--- src/rtl/xor_pkg.sv ---
// Shared word width, count width, default accumulator width and the state type
// used by the XOR popcount accumulator.
package xor_pkg;

    localparam int WORD_W    = 16;
    localparam int CNT_W     = 5;
    localparam int ACC_W_DEF = 16;

    typedef enum logic [1:0] {
        ST_ACC   = 2'd0,
        ST_FLUSH = 2'd1,
        ST_HOLD  = 2'd2
    } state_e;

endpackage

--- src/rtl/popcount16.sv ---
// Combinational population count of one 16-bit mismatch word.
module popcount16
    import xor_pkg::*;
(
    input  logic [WORD_W-1:0] data_i,
    output logic [CNT_W-1:0]  count_o
);

    // Sum the set bits of the word.
    always_comb begin
        count_o = {CNT_W{1'b0}};
        for (int i = 0; i < WORD_W; i++) begin
            count_o = count_o + CNT_W'(data_i[i]);
        end
    end

endmodule

--- src/rtl/xor_popcount_acc.sv ---
// Accumulates mismatch popcounts over a multi-beat vector and presents the
// binarized dot product (bits - 2*mismatches) with saturation and handshake.
module xor_popcount_acc
    import xor_pkg::*;
#(
    parameter int ACC_W = ACC_W_DEF
) (
    input  logic                    clk,
    input  logic                    rst,
    input  logic                    in_valid,
    output logic                    in_ready,
    input  logic [WORD_W-1:0]       in_xor,
    input  logic                    in_last,
    output logic                    out_valid,
    input  logic                    out_ready,
    output logic signed [ACC_W:0]   out_dot,
    output logic [ACC_W-1:0]        out_bits,
    output logic                    out_ovf
);

    localparam logic [ACC_W-1:0] ACC_MAX   = {ACC_W{1'b1}};
    localparam logic [ACC_W-1:0] WORD_BITS = ACC_W'(WORD_W);

    state_e             state_q, state_d;
    logic [CNT_W-1:0]   pc_s, pc_q, pc_d;
    logic               s1_valid_q, s1_valid_d;
    logic [ACC_W-1:0]   mism_q, mism_d;
    logic [ACC_W-1:0]   bits_q, bits_d;
    logic               ovf_q, ovf_d;
    logic               accept_s;
    logic               hold_s;
    logic [ACC_W:0]     mism_sum_s;
    logic [ACC_W:0]     bits_sum_s;
    logic [ACC_W:0]     dot_s;

    // Returns {saturated, value}; clamps to all-ones on carry out.
    function automatic logic [ACC_W:0] sat_add(input logic [ACC_W-1:0] a,
                                               input logic [ACC_W-1:0] b);
        logic [ACC_W:0] sum;
        sum = {1'b0, a} + {1'b0, b};
        if (sum[ACC_W]) begin
            sat_add = {1'b1, ACC_MAX};
        end else begin
            sat_add = sum;
        end
    endfunction

    popcount16 u_popcount (
        .data_i  (in_xor),
        .count_o (pc_s)
    );

    assign in_ready   = (state_q == ST_ACC);
    assign hold_s     = (state_q == ST_HOLD);
    assign out_valid  = hold_s;
    assign accept_s   = in_valid && in_ready;
    assign mism_sum_s = sat_add(mism_q, ACC_W'(pc_q));
    assign bits_sum_s = sat_add(bits_q, WORD_BITS);

    // Modular subtraction is exact here: the result always fits ACC_W+1 signed bits.
    assign dot_s    = {1'b0, bits_q} - {mism_q, 1'b0};
    assign out_dot  = hold_s ? dot_s  : {(ACC_W+1){1'b0}};
    assign out_bits = hold_s ? bits_q : {ACC_W{1'b0}};
    assign out_ovf  = hold_s ? ovf_q  : 1'b0;

    // Next-state: stage-1 capture, saturating accumulation and the ACC/FLUSH/HOLD flow.
    always_comb begin
        state_d    = state_q;
        pc_d       = pc_q;
        s1_valid_d = accept_s;
        mism_d     = mism_q;
        bits_d     = bits_q;
        ovf_d      = ovf_q;

        if (accept_s) begin
            pc_d = pc_s;
        end else begin
            pc_d = pc_q;
        end

        if (s1_valid_q) begin
            mism_d = mism_sum_s[ACC_W-1:0];
            bits_d = bits_sum_s[ACC_W-1:0];
            ovf_d  = ovf_q | mism_sum_s[ACC_W] | bits_sum_s[ACC_W];
        end else begin
            mism_d = mism_q;
            bits_d = bits_q;
            ovf_d  = ovf_q;
        end

        case (state_q)
            ST_ACC: begin
                if (accept_s && in_last) begin
                    state_d = ST_FLUSH;
                end else begin
                    state_d = ST_ACC;
                end
            end
            ST_FLUSH: begin
                state_d = ST_HOLD;
            end
            ST_HOLD: begin
                // Stage 1 is empty in HOLD, so the clear cannot collide with an add.
                if (out_ready) begin
                    state_d = ST_ACC;
                    mism_d  = {ACC_W{1'b0}};
                    bits_d  = {ACC_W{1'b0}};
                    ovf_d   = 1'b0;
                end else begin
                    state_d = ST_HOLD;
                end
            end
            default: begin
                state_d = ST_ACC;
            end
        endcase
    end

    // State, stage-1 and accumulator registers.
    always_ff @(posedge clk or posedge rst) begin
        if (rst) begin
            state_q    <= ST_ACC;
            pc_q       <= {CNT_W{1'b0}};
            s1_valid_q <= 1'b0;
            mism_q     <= {ACC_W{1'b0}};
            bits_q     <= {ACC_W{1'b0}};
            ovf_q      <= 1'b0;
        end else begin
            state_q    <= state_d;
            pc_q       <= pc_d;
            s1_valid_q <= s1_valid_d;
            mism_q     <= mism_d;
            bits_q     <= bits_d;
            ovf_q      <= ovf_d;
        end
    end

endmodule

--- config.mk ---
export PLATFORM = asap7
export DESIGN_NAME = xor_popcount_acc
export DESIGN_NICKNAME = d
export VERILOG_FILES = /design/src/rtl/xor_pkg.sv /design/src/rtl/popcount16.sv /design/src/rtl/xor_popcount_acc.sv
export SDC_FILE = /design/constraint.sdc
export NUM_CORES = 1
export LEC_CHECK = 0
export ABC_AREA = 1
export BUFFER_PORTS_ARGS = -buffer_cell BUFx2_ASAP7_75t_R
export CAP_MARGIN = 20
export CELL_PAD_IN_SITES_DETAIL_PLACEMENT = 2
export CELL_PAD_IN_SITES_GLOBAL_PLACEMENT = 2
export CORE_MARGIN = 1
export CORE_UTILIZATION = 40
export CORNER = TC
export DETAILED_ROUTE_END_ITERATION = 8
export MAX_ROUTING_LAYER = M5
export PLACE_DENSITY = 0.85
export SLEW_MARGIN = 20
export SYNTH_ARGS = -nofsm -noshare
export SYNTH_HDL_FRONTEND = slang
export SYNTH_SLANG_ARGS = --single-unit
--- constraint.sdc ---
# times in ps, capacitances in fF
create_clock -name clk -period 900 [get_ports clk]
set_input_delay 90 -clock clk [delete_from_list [all_inputs] [get_ports clk]]
set_output_delay 90 -clock clk [all_outputs]
set_load 1 [all_outputs]
# Yosys cells after proc, flatten, opt, wreduce, memory -nomap -nowiden
# Cells that the tools add are included.
[op_classes] n_addsub=18 n_eq_ne=2 n_mux=17 bitwise=2 reduce_logical=3
[ops] op="$mux W16" count=7
[ops] op="$add A5 B1 Y5" count=14
[ops] op="$mux W17" count=3
[ops] op="$add A16 B5 Y17" count=1
[ops] op="$add A16 B5 Y17 const B" count=1
[ops] op="$sub A16 B17 Y17" count=1
[ops] op="$pmux W2 S3" count=1
[ops] op="$mux W1" count=5
[ops] op="$add A1 B1 Y2" count=1
[ops] op="$eq A2 B1 Y1 const B" count=1
[ops] op="$eq A2 B2 Y1 const B" count=1
[ops] op="$logic_and A1 B1 Y1" count=2
[ops] op="$logic_not A2 Y1" count=1
[ops] op="$mux W2" count=1
[ops] op="$or A1 B1 Y1" count=2
[totals] register_bits=41 inputBits=21 output_inout_bits=36 word_cells=48

# Logic depth before layout (Yosys ltp)
# Gate-level depths: netlist of the first run.
[logic_depth] ltp_word=15 mapped_depth=14 ltp_nobuf=14

# Hierarchy
# A second synthesis of the first run with hierarchy kept.
[unflattened] cells_unflattened=530 hier_area_um2=64.312
[modules_own_cells] mod="xor_popcount_acc" n_inst=1 cells_per_inst=464 area_each_um2=57.504 seq_area_each_um2=15.542
[modules_own_cells] mod="popcount16" n_inst=1 cells_per_inst=66 area_each_um2=6.809 seq_area_each_um2=0.000

# Least setup slack after synthesis of the first run
# No wires, ideal clock.
[synth_timing] path_type="input to register" from="in in_xor[1]" to="reg pc_q[3]" t_arrival_ps=524.7 required_time_ps=880.7 path_slack_ps=356.0 cell_stages=14 n_path_buf=0 cell_sequence="XNOR2x2 FAx1 INVx1 FAx1 INVx1 FAx1 INVx1 FAx1 INVx1 FAx1 MAJx2 MAJx2 XOR2x2 AO21x1"
[synth_via] elab_chain_cells=15
[synth_lines] element="start: declaration" line="xor_popcount_acc.sv:12" text="input logic [WORD_W-1:0] in_xor,"
[synth_lines] element="$add A1 B1 Y2" line="popcount16.sv:13" text="count_o = count_o + CNT_W'(data_i[i]);"
[synth_lines] element="$add A5 B1 Y5 (14 in series)" line="popcount16.sv:13"
[synth_lines] element="end signal: assignment" line="xor_popcount_acc.sv:123" text="pc_q <= {CNT_W{1'b0}};"
[synth_lines] element="end signal: assignment" line="xor_popcount_acc.sv:130" text="pc_q <= pc_d;"
[synth_lines] element="end: declaration" line="xor_popcount_acc.sv:25" text="logic [CNT_W-1:0] pc_s, pc_q, pc_d;"
# No other way between the ends.
# A chain may end at the register's enable or synchronous reset.

# Worst setup path in the final report of the first run
[layout_timing] from="reg mism_q[1]" to="out out_dot[15]"
[layout_via] elab_chain_cells=2
[layout_lines] element="start: declaration" line="xor_popcount_acc.sv:27" text="logic [ACC_W-1:0] mism_q, mism_d;"
[layout_lines] element="start signal: assignment" line="xor_popcount_acc.sv:125" text="mism_q <= {ACC_W{1'b0}};"
[layout_lines] element="start signal: assignment" line="xor_popcount_acc.sv:132" text="mism_q <= mism_d;"
[layout_lines] element="$sub A16 B17 Y17" line="xor_popcount_acc.sv:61" text="assign dot_s = {1'b0, bits_q} - {mism_q, 1'b0};"
[layout_lines] element="$mux W17" line="xor_popcount_acc.sv:62" text="assign out_dot = hold_s ? dot_s : {(ACC_W+1){1'b0}};"
[layout_lines] element="end: declaration" line="xor_popcount_acc.sv:16" text="output logic signed [ACC_W:0] out_dot,"
# No other way between the ends.

==> results of run 1 <==
==> cell usage after synthesis (2+ instances only) <==
| library cell | count |
|---|---|
| XNOR2x2 | 13 |
| DFFASRHQNx1 | 41 |
| OA21x2 | 13 |
| INVx1 | 84 |
| XOR2x2 | 23 |
| INVx2 | 4 |
| FAx1 | 15 |
| BUFx6f | 3 |
| NAND3x1 | 3 |
| AOI21x1 | 47 |
| NAND2x2 | 4 |
| OR3x1 | 3 |
| OAI21x1 | 27 |
| AND3x1 | 35 |
| NAND2x1 | 35 |
| AOI221x1 | 4 |
| AO21x1 | 13 |
| AND2x2 | 12 |
| XNOR2x1 | 3 |
| NOR2x1 | 50 |
| AND4x1 | 2 |
| BUFx2 | 13 |
| MAJx2 | 4 |
| BUFx3 | 8 |
| OAI22x1 | 2 |
==> final timing paths <==
kind / end / slack (ps) / from / cells past startpoint
min in group asynchronous: bits_q[1]$_DFF_PP0_ / 71 / rst / 3
max in group asynchronous: mism_q[5]$_DFF_PP0_ / 792 / rst / 3
max: out_dot[15] / 315 / mism_q[1]$_DFF_PP0_ / 14
min: state_q[0]$_DFF_PP0_ / 48 / in_last / 2
max reg2reg: mism_q[5]$_DFF_PP0_ / 477 / state_q[1]$_DFF_PP0_ / 5
min reg2reg: bits_q[0]$_DFF_PP0_ / 61 / bits_q[0]$_DFF_PP0_ / 1
==> power by group through the flow <==
stage          Combinational [uW]  Sequential, uW  Clock [uW]
2_1_floorplan                 232            66.0           0
3_3_place_gp                  247            82.0           0
3_5_place_dp                  252            82.6           0
4_1_cts                       252            81.5        33.6
5_1_grt                       265            83.1        35.4
6_report                      249            81.4        33.1
==> metrics by stage <==
stage                     setup WS, ps  util [%]  hold WS [ps]
final                              315      45.9          48.0
after global routing               289      45.9          44.8
after CTS                          315      45.9          46.3
after detailed placement           310      45.4          61.5
after global placement             324      45.4          61.0
after floorplan                    356         -          58.7
==> sequential cells by signal (all words and copies together) (netlist names) <==
register	flops
bits_q	16
mism_q	16
pc_q	5
state_q	2
ovf_q	1
s1_valid_q	1
==> metal layers <==
| layer | track usage, % | wire length (microns) | vias up |
|---|---|---|---|
| M7 | - | 0 | - |
| M6 | - | 0 | 0 |
| M5 | 1.65 | 25 | 0 |
| M4 | 1.54 | 58 | 28 |
| M3 | 17.5 | 647 | 128 |
| M2 | 18.3 | 503 | 2318 |
| M1 | - | - | 1564 |
==> cells by family (layout without fill, tap and decap cells) <==
| family | Yosys count | in the layout | synth area share (%) |
|---|---|---|---|
| buf+inv | 113 | 154 | 10.5 |
| fa+ha+maj | 19 | 19 | 6.17 |
| other cells | 1 | 41 | 0.0753 |
| simple gates | 150 | 150 | 24.1 |
| xor+xnor | 39 | 39 | 10.8 |
| compound gates | 109 | 109 | 21.7 |
| flops | 41 | 41 | 26.7 |
==> critical path: stages (launching register included) <==
cell	delay, ps
DFFASRHQNx1	106
OAI22x1	40
INVx1	17
OAI21x1	33
FAx1	29
INVx1	27
AOI21x1	15
OAI21x1	27
OAI21x1	21
AOI21x1	27
OAI21x1	16
AOI21x1	17
AND2x2	25
NOR2x1	10
BUFx2	20
==> area by class of cell <==
class                      instances  area [sq um]  area share, %
tie                               41          1.79           2.74
timing repair buffer              58          4.26           6.51
clock buffer                       6         0.714           1.09
clock inverter                     1        0.0729          0.111
sequential                        41          15.5           23.8
tap                               88          2.57           3.92
multi-input combinational        317          36.5           55.7
inverter                          89          3.99           6.11
==> results by group, run 1 <==
Outcome
  • Outcome: finished, final reports clean

Routing
  • Drt initial violations: 116
  • Routed Antenna Nets: 0
  • First-pass DRT Iterations: 2
  • WL/cell: 1.93 microns
  • DRC errors left: 0
  • Via Count: 4038
  • Final WL: 1230 microns
  • Via density per instance: 6.30

Synthesis
  • Seq cells post-synth: 41
  • Cells after Synth: 472
  • Largest area contributor in the netlist: DFFASRHQNx1
  • Mean Syn Cell Area: 0.123 sq um
  • Post-synth top area share: 26.7%
  • Asr flop ratio synth: 100%
  • Top FF cell, synth: DFFASRHQNx1
  • Sequential share of the synthesized area: 26.7%
  • Syn. warnings: 1
  • Post-synth cell types: 36
  • Netlist Area Pre-Place: 58.1 sq um
  • Synth area leaders: DFFASRHQNx1 27%, AOI21x1 9.4%, NOR2x1 7.5%

Die
  • Core Box Area: 142 sq um
  • DIE WIDTH: 14.1 microns
  • Ports: 57
  • Row cnt: 44
  • Die height: 14.1 microns
  • Die Footprint: between 150 and 200 sq um
  • Starting Density: 40.8%

Pwr
  • Total Power: 364 uW
  • Switching power: 182 uW
  • Clock group share of total power: 9.1%
  • PwrDens: approximately 5600 mW/mm^2
  • Peak VDD IR: roughly 0.0012 V
  • Part of the power in registers: approximately 22%
  • Comb pwr share: between 60% and 70%
  • Leak: 0.0504 uW
  • Switching Share: 50.0%
  • Internal: 182 uW

Global route
  • Global-route wire length before repair: 2030 microns
  • GR Overflow Total: 0
  • Pin count of the biggest net entering global routing: 42
  • Vias in the first global route: 4159
  • Global Route Usage Sum: between 10% and 20%

Final layout
  • Nets: 589
  • Antenna diodes: 0
  • Commonest cells after routing, fill and taps aside: 84 x INVx1, 56 x BUFx2, 50 x NOR2x1, 47 x AOI21x1
  • Post-route cell area: about 65 sq um
  • Share of cells above drive strength 1: around 26%
  • Post-Layout Cell Count: 641
  • Most common cell after layout, fill and taps aside: INVx1
  • Area grow syn2layout: 12.5%
  • Fillers: between 900 and 1000

Setup path
  • Data arrival, critical path: slightly below 500 ps
  • Crit end category: primary output
  • CP startpoint kind: flop
  • Largest fanout on the critical path: 8
  • WP data required: 810 ps
  • Crit path kind: reg2out

CTS
  • Max clock buf depth: 2
  • H-tree depth: 2
  • Clock Pin Slew Worst Setup and Hold Paths: 25 ps
  • CTS tree: built
  • Worst skew pair latency: 58 ps
  • Postcts setup bufs: 0
  • CTS Buf Count: 5
  • Clock Tree Root: BUFx4
  • Resize count post-CTS: 0
  • CTS Hold Bufs: 0
  • TritonCTS Sinks: between 40 and 50

Placement
  • Placer Congestion: 0.592
  • Placed cell areas: about 65 sq um
  • I/O Buffers: 56
  • Dpl hpwl: between 1000 and 1500 microns
  • Placed Cells: ~630

STA
  • Peak Freq: 1710 MHz
  • Relative slew slack: 43.8%
  • Final Hold Viols: 0
  • Fin Clk Skew: 4.48 ps
  • Min Clock Period, post-route: 585 ps
  • Setup TNS: 0 ps
  • Final worst-path cycle share: approximately two thirds
  • Number of setup violations in the final report: 0
  • Pins Over Slew Limit: 0
  • RSZ-0062 raised after global routing: false
  • Worst Tran Pin Value: 180 ps

Min path
  • Worst hold path class: in2reg

Job
  • Max-cap violation count: 0
(Power assumes the default switching activity.)
==> run 2, diff against run 1 <==
Settings changed: ABC_AREA 1 to 0, CORE_UTILIZATION 40 to 38, PLACE_DENSITY 0.85 to 0.81.
Clock period 900 ps to 580 ps, I/O delays scaled along.
==> results by group, run 2 <==
Setup path
  • Worst path most repeated cell: MAJx2 (was OAI21x1)
  • CP cell instances: INVx2, AND2x4, MAJx2, MAJx2, FAx1, MAJx2, MAJx2, OA22x2, AO221x1, OA211x2, OA22x2, XNOR2x2, AND2x2, BUFx2 (was OAI22x1, INVx1, OAI21x1, FAx1, INVx1, AOI21x1, OAI21x1, OAI21x1, AOI21x1, OAI21x1, AOI21x1, AND2x2, NOR2x1, BUFx2)
  • Data arrival, critical path: 508 ps (was 495 ps)
  • Slowest-stage cell, CP: DFFASRHQNx1 (unchanged)
  • FF-to-FF End: mism_q[14]$_DFF_PP0_ (was mism_q[5]$_DFF_PP0_)
  • CP max stage delay: 68 ps (was 106 ps)
  • Buffers & Inverters on Critical Path: 2 (was 3)
  • Largest fanout on the critical path: 3 (was 8)
  • CP startpoint kind: flop (unchanged)
  • WP data required: 522 ps (was 810 ps)
  • Reg2Reg Launch Point: mism_q[1]$_DFF_PP0_ (was state_q[1]$_DFF_PP0_)
  • Crit path kind: reg2out (unchanged)
  • Crit end category: primary output (unchanged)
  • Crit-path leading delay family: adder cells (was compound AO/OA/AOI/OAI gates)
  • Worst R2R Path Depth: 10 (was 5)
  • R2R setup slack: 162 ps (was 477 ps)

Synthesis
  • Mean Syn Cell Area: 0.129 sq um (was 0.123 sq um)
  • Post-synth cell types: 31 (was 36)
  • Synth area leaders: DFFASRHQNx1 30%, XNOR2x2 8.1%, FAx1 5.9% (was DFFASRHQNx1 27%, AOI21x1 9.4%, NOR2x1 7.5%)
  • Seq cells post-synth: 41 (unchanged)
  • Netlist Area Pre-Place: 51.6 sq um (was 58.1 sq um)
  • Cells after Synth: 400 (was 472)
  • Largest area contributor in the netlist: DFFASRHQNx1 (unchanged)
  • Post-synth top area share: 30.1% (was 26.7%)
  • Most instantiated cells after synthesis: 63 x INVx1, 41 x DFFASRHQNx1, 32 x AND2x2, 26 x XNOR2x2, 25 x OA21x2 (was 84 x INVx1, 50 x NOR2x1, 47 x AOI21x1, 41 x DFFASRHQNx1)
  • Syn. warnings: 1 (unchanged)
  • Sequential share of the synthesized area: 30.1% (was 26.7%)
  • Asr flop ratio synth: 100% (unchanged)
  • Top FF cell, synth: DFFASRHQNx1 (unchanged)
  • Most frequent cell after synthesis: INVx1 (unchanged)

Die
  • Row cnt: 42 (was 44)
  • DIE WIDTH: 13.7 microns (was 14.1 microns)
  • Starting Density: 39.2% (was 40.8%)
  • Die Footprint: 186 sq um (was 197 sq um)
  • Core Box Area: 132 sq um (was 142 sq um)
  • Ports: 57 (unchanged)
  • Die height: 13.7 microns (was 14.1 microns)

Pwr
  • PwrDens: 8880 mW/mm^2 (was 5560 mW/mm^2)
  • Clock group share of total power: 10.2% (was 9.1%)
  • Comb pwr share: 68.2% (was 68.5%)
  • Leak: 0.0471 uW (was 0.0504 uW)
  • Total Power: 532 uW (was 364 uW)
  • Peak VDD IR: 0.00284 V (was 0.00124 V)
  • Internal: 319 uW (was 182 uW)
  • Switching Share: 40.0% (was 50.0%)
  • Part of the power in registers: 21.6% (was 22.4%)
  • Switching power: 213 uW (was 182 uW)

STA
  • Pins Over Slew Limit: 0 (unchanged)
  • Final Hold Viols: 0 (unchanged)
  • Fin Clk Skew: 4.12 ps (was 4.48 ps)
  • Relative slew slack: 49.9% (was 43.8%)
  • Number of setup violations in the final report: 0 (unchanged)
  • Min Clock Period, post-route: 566 ps
  • Hold WS: 17.2 ps (was 48.0 ps)
  • Peak Freq: ~1800 MHz
  • Setup TNS: 0 ps (unchanged)
  • Setup ws final: 13.8 ps (was 315 ps)
  • Worst Tran Pin Value: 160 ps (was 180 ps)
  • Final worst-path cycle share: 97.6%
  • RSZ-0062 raised after global routing: false (unchanged)

Routing
  • WL M2: 424 microns (was 503 microns)
  • Wire length on M3: 615 microns (was 647 microns)
  • Routed Antenna Nets: 0 (unchanged)
  • Final WL: 1150 microns (was 1230 microns)
  • First-pass DRT Iterations: 2 (unchanged)
  • Via density per instance: 6.46 (was 6.30)
  • DRC errors left: 0 (unchanged)
  • Via Count: 3715 (was 4038)
  • Drt initial violations: 93 (was 116)
  • WL M4: 80 microns (was 58 microns)
  • WL/cell: 1.99 microns (was 1.93 microns)

Placement
  • Placed cell areas: 58.8 sq um (was 64.6 sq um)
  • Setup WS pre-CTS: 4.42 ps (was 310 ps)
  • I/O Buffers: 56 (unchanged)
  • Dpl hpwl: 909 microns (was 1020 microns)
  • Placer Congestion: 0.550 (was 0.592)

Final layout
  • Commonest cells after routing, fill and taps aside: 62 x INVx1, 56 x BUFx2, 41 x DFFASRHQNx1, 41 x TIEHIx1, 31 x AND2x2 (was 84 x INVx1, 56 x BUFx2, 50 x NOR2x1, 47 x AOI21x1)
  • Area of the multi-input gates: 31.8 sq um (was 36.5 sq um)
  • Largest regs: bits_q x16, mism_q x16, pc_q x5 (unchanged)
  • Post-route cell area: 59.9 sq um (was 65.4 sq um)
  • Reg area: 15.5 sq um (unchanged)
  • Antenna diodes: 0 (unchanged)
  • Area grow syn2layout: 16.1% (was 12.5%)
  • Share of cells above drive strength 1: 42.4% (was 25.9%)
  • Most common cell after layout, fill and taps aside: INVx1 (unchanged)
  • Nets: 526 (was 589)
  • Fillers: 882 (was 957)

CTS
  • Worst skew pair latency: 58 ps (about the same)
  • Clock Tree Root: BUFx4 (unchanged)
  • CTS Hold Bufs: 0 (unchanged)
  • CTS tree: built (unchanged)
  • H-tree depth: 2 (unchanged)
  • Clock Pin Slew Worst Setup and Hold Paths: 26 ps (was 25 ps)
  • CTS Buf Count: 5 (unchanged)
  • TritonCTS Sinks: 41 (unchanged)
  • Max clock buf depth: 2 (unchanged)

Outcome
  • Outcome: finished, final reports clean (unchanged)

Global route
  • Global Route Usage Sum: 10.2% (was 10.5%)
  • GR Overflow Total: 0 (unchanged)
  • Pin count of the biggest net entering global routing: 42 (unchanged)
  • Vias in the first global route: 3824 (was 4159)
  • Global-route wire length before repair: 1830 microns (was 2030 microns)

Min path
  • Min-Delay Startpoint: in_last (unchanged)
  • Hold EP: state_q[0]$_DFF_PP0_ (unchanged)
  • Worst hold path class: in2reg (unchanged)
  • Hold Path Depth: 2 (unchanged)

Job
  • Max-cap violation count: 0 (unchanged)
-- run 2: cell count changes after synthesis, moves of 12 or more --
cell     previous run  this run
AND2x2             12        32
AND3x1             35        23
AOI21x1            47         9
INVx1              84        63
NAND2x1            35        21
NOR2x1             50        14
OA21x2             13        25
OAI21x1            27        12
XNOR2x2            13        26
XOR2x2             23         8
-- run 2: cell families after synthesis --
family,synth area share (%)
AND/OR/NAND/NOR,21.5
AO/OA/AOI/OAI,19.5
buffers and inverters,8.31
flip-flops,30.1
XOR/XNOR,11.2
adder cells (fa/ha/maj),9.24
other,0.0848
-- run 2: cell type report --
type | instances | share of cell area (%)
Tie cell | 41 | 2.99
Tap cell | 84 | 4.09
Clock inverter | 2 | 0.243
Timing Repair Buffer | 63 | 7.84
Multi-Input combinational cell | 275 | 53.1
Clock buffer | 6 | 1.19
Inverter | 63 | 4.63
Sequential cell | 41 | 26.0
-- run 2: worst max-delay path by stage --
stage / startpoint / end / slack, ps / cells after the start
2_1_floorplan: in_xor[1] / pc_q[2]$_DFFE_PP0P_ / 53 / 14
4_1_cts: bits_q[1]$_DFF_PP0_ / out_dot[15] / 0.4 / 13
6_report: mism_q[0]$_DFF_PP0_ / out_dot[15] / 14 / 14
5_1_grt: mism_q[0]$_DFF_PP0_ / out_dot[15] / 0.5 / 14
3_5_place_dp: in_xor[1] / pc_q[2]$_DFFE_PP0P_ / 4 / 15
3_3_place_gp: in_xor[1] / pc_q[2]$_DFFE_PP0P_ / 21 / 15
-- run 2: power groups by stage --
stage          clock network, uW  logic [uW]  registers (uW)
3_3_place_gp                   0         357             117
2_1_floorplan                  0         327             107
6_report                    54.4         362             115
3_5_place_dp                   0         362             118
4_1_cts                     54.5         365             115
5_1_grt                     56.9         381             117
-- run 2: routing by layer --
metal,vias to the layer above,GRT usage [%],part of all wire (%)
M7,-,-,0
M4,31,1.97,7.0
M2,2129,15.7,37
M1,1404,-,-
M3,151,18.1,54
M5,0,1.60,2.1
M6,0,-,0
-- run 2: metrics by stage --
stage	utilization [%]	std cells
finish	45.5	575
global route	45.5	575
CTS	45.4	574
detailed placement	44.6	565
global placement	44.6	565
floorplan	-	440
-- run 2: timing repair --
action | CTS | global route
endpoints found under the setup margin | 1 | 1
gates resized for setup | 0 | 2
setup buffers | 1 | 1
pin swaps | 0 | 2
hold endpoints to repair | 0 | 0
==> run 3, diff against run 2 <==
==> constraint.sdc (replaced) <==
# times in ps, capacitances in fF
create_clock -name clk -period 580 [get_ports clk]
set_input_delay 116 -clock clk [delete_from_list [all_inputs] [get_ports clk]]
set_output_delay 116 -clock clk [all_outputs]
set_load 1 [all_outputs]
==> results by group, run 3 (synthesis results as in run 2) <==
CTS
  • CTS Hold Bufs: 0 (unchanged)
  • Max clock buf depth: 2 (unchanged)
  • CTS Buf Count: 5 (unchanged)
  • CTS tree: built (unchanged)
  • Worst skew pair latency: 58 ps (about the same)
  • TritonCTS Sinks: 41 (unchanged)
  • H-tree depth: 2 (unchanged)
  • Clock Pin Slew Worst Setup and Hold Paths: 25 ps (was 26 ps)
  • Clock Tree Root: BUFx4 (unchanged)

Final layout
  • Post-route cell area: 61.9 sq um (was 59.9 sq um)
  • Share of cells above drive strength 1: 44.4% (was 42.4%)
  • Antenna diodes: 0 (unchanged)
  • Fin util: 47.0% (was 45.5%)
  • Area grow syn2layout: 20.0% (was 16.1%)
  • Nets: 546 (was 526)
  • Fillers: 877 (was 882)
  • Commonest cells after routing, fill and taps aside: 63 x INVx1, 52 x BUFx2, 41 x DFFASRHQNx1, 41 x TIEHIx1, 31 x AND2x2 (was 62 x INVx1, 56 x BUFx2, 41 x DFFASRHQNx1, 41 x TIEHIx1, 31 x AND2x2)
  • Most common cell after layout, fill and taps aside: INVx1 (unchanged)
  • Largest regs: bits_q x16, mism_q x16, pc_q x5 (unchanged)

STA
  • RSZ-0062 raised after global routing: true (was false)
  • Relative slew slack: 39.9% (was 49.9%)
  • Final Hold Viols: 0 (unchanged)
  • Setup ws final: -42.5 ps (was 13.8 ps)
  • Worst Tran Pin Value: 192 ps (was 160 ps)
  • Setup TNS: -72.1 ps (was 0 ps)
  • Final worst-path cycle share: 107% (was 97.6%)
  • Min Clock Period, post-route: 622 ps (was 566 ps)
  • Pins Over Slew Limit: 0 (unchanged)
  • Fin Clk Skew: 3.75 ps (was 4.12 ps)
  • Number of setup violations in the final report: 3 (was 0)
  • Peak Freq: 1610 MHz (was 1770 MHz)

Routing
  • Via density per instance: 6.25 (was 6.46)
  • WL/cell: 2.04 microns (was 1.99 microns)
  • First-pass DRT Iterations: 4 (was 2)
  • Final WL: 1210 microns (was 1150 microns)
  • Drt initial violations: 75 (was 93)
  • Routed Antenna Nets: 0 (unchanged)
  • DRC errors left: 0 (unchanged)
  • Via Count: 3716 (was 3715)

Min path
  • Worst hold path class: reg2reg (was in2reg)

Die
  • DIE WIDTH: 13.7 microns (unchanged)
  • Die Footprint: 186 sq um (unchanged)
  • Starting Density: 39.2% (unchanged)
  • Core Box Area: 132 sq um (unchanged)
  • Die height: 13.7 microns (unchanged)
  • Row cnt: 42 (unchanged)
  • Ports: 57 (unchanged)

Setup path
  • Buffers & Inverters on Critical Path: 2 (unchanged)
  • Data arrival, critical path: 506 ps (was 508 ps)
  • Crit-path leading delay family: adder cells (unchanged)
  • CP startpoint kind: flop (unchanged)
  • Crit end category: primary output (unchanged)
  • WP data required: 464 ps (was 522 ps)
  • Crit path kind: reg2out (unchanged)
  • Slowest-stage cell, CP: DFFASRHQNx1 (unchanged)
  • Worst path most repeated cell: MAJx2 (unchanged)
  • CP cell instances: INVx1, AND2x4, MAJx2, MAJx2, FAx1, MAJx2, MAJx2, OA22x2, AO221x1, OA211x2, OA22x2, XNOR2x2, AND2x2, BUFx3 (was INVx2, AND2x4, MAJx2, MAJx2, FAx1, MAJx2, MAJx2, OA22x2, AO221x1, OA211x2, OA22x2, XNOR2x2, AND2x2, BUFx2)
  • Largest fanout on the critical path: 3 (unchanged)
  • CP max stage delay: 64 ps (was 68 ps)

Pwr
  • PwrDens: 9240 mW/mm^2 (was 8880 mW/mm^2)
  • Peak VDD IR: 0.00293 V (was 0.00284 V)
  • Leak: 0.0497 uW (was 0.0471 uW)
  • Total Power: 572 uW (was 532 uW)

Global route
  • Global Route Usage Sum: 10.6% (was 10.2%)
  • Vias in the first global route: 3869 (was 3824)
  • Pin count of the biggest net entering global routing: 42 (unchanged)
  • GR Overflow Total: 0 (unchanged)
  • Global-route wire length before repair: 1910 microns (was 1830 microns)

Outcome
  • Outcome: finished with violations (was finished, final reports clean)
  • Failing checks: setup timing

Placement
  • Dpl hpwl: 922 microns (was 909 microns)
  • Placed cell areas: 59.4 sq um (was 58.8 sq um)
  • Placer Congestion: 0.544 (was 0.550)
  • I/O Buffers: 56 (unchanged)

Job
  • Max-cap violation count: 0 (unchanged)
-- run 3: path summary, 6_finish.rpt --
kind                            cells after the start                start  slack (ps)                    to
max in group asynchronous                           3                  rst         448  s1_valid_q$_DFF_PP0_
worst max register to register                     12  mism_q[0]$_DFF_PP0_         138  mism_q[14]$_DFF_PP0_
worst min-delay path                                1  bits_q[0]$_DFF_PP0_          60   bits_q[0]$_DFF_PP0_
worst min register to register                      1  bits_q[0]$_DFF_PP0_          60   bits_q[0]$_DFF_PP0_
worst max-delay path                               14  mism_q[0]$_DFF_PP0_         -42           out_dot[15]
min in group asynchronous                           3                  rst          93   pc_q[0]$_DFFE_PP0P_
-- run 3: timing repair --
| action | CTS | global route |
|---|---|---|
| setup endpoints to repair | 3 | 5 |
| resized for setup | 3 | 8 |
| setup buffers | 10 | 5 |
| pin swaps | 7 | 16 |
-- run 3: area by class of cell --
| class | instances | area (sq um) | area share [%] |
|---|---|---|---|
| Timing Repair Buffer | 83 | 6.75 | 10.9 |
| Multi-Input combinational cell | 275 | 31.8 | 51.3 |
| Clock inverter | 1 | 0.0729 | 0.118 |
| Tap cell | 84 | 2.45 | 3.96 |
| Sequential cell | 41 | 15.5 | 25.1 |
| Tie cell | 41 | 1.79 | 2.90 |
| Clock buffer | 7 | 0.758 | 1.22 |
| Inverter | 63 | 2.76 | 4.45 |
-- run 3: where the power goes --
| group | switching, uW | internal (uW) | total (uW) |
|---|---|---|---|
| sequential | 26.6 | 84.7 | 111 |
| combinational | 167 | 241 | 409 |
| clock | 28.4 | 23.8 | 52.2 |
-- run 3: metrics by stage --
step | cells | hold WS (ps) | setup WS, ps
floorplan | 440 | 58.6 | -5.22
global placement | 572 | 60.9 | -34.8
detailed placement | 572 | 61.0 | -47.1
CTS | 590 | 60.2 | -44.3
global route | 595 | 60.7 | -56.9
finish | 595 | 59.9 | -42.5
-- run 3: routing by layer --
| layer | track usage [%] | wire (microns) | up-vias |
|---|---|---|---|
| M2 | 16.9 | 445 | 2123 |
| M5 | 1.81 | 28 | 0 |
| M1 | - | - | 1444 |
| M4 | 1.90 | 62 | 29 |
| M3 | 18.6 | 675 | 120 |
| M7 | - | 0 | - |
| M6 | - | 0 | 0 |
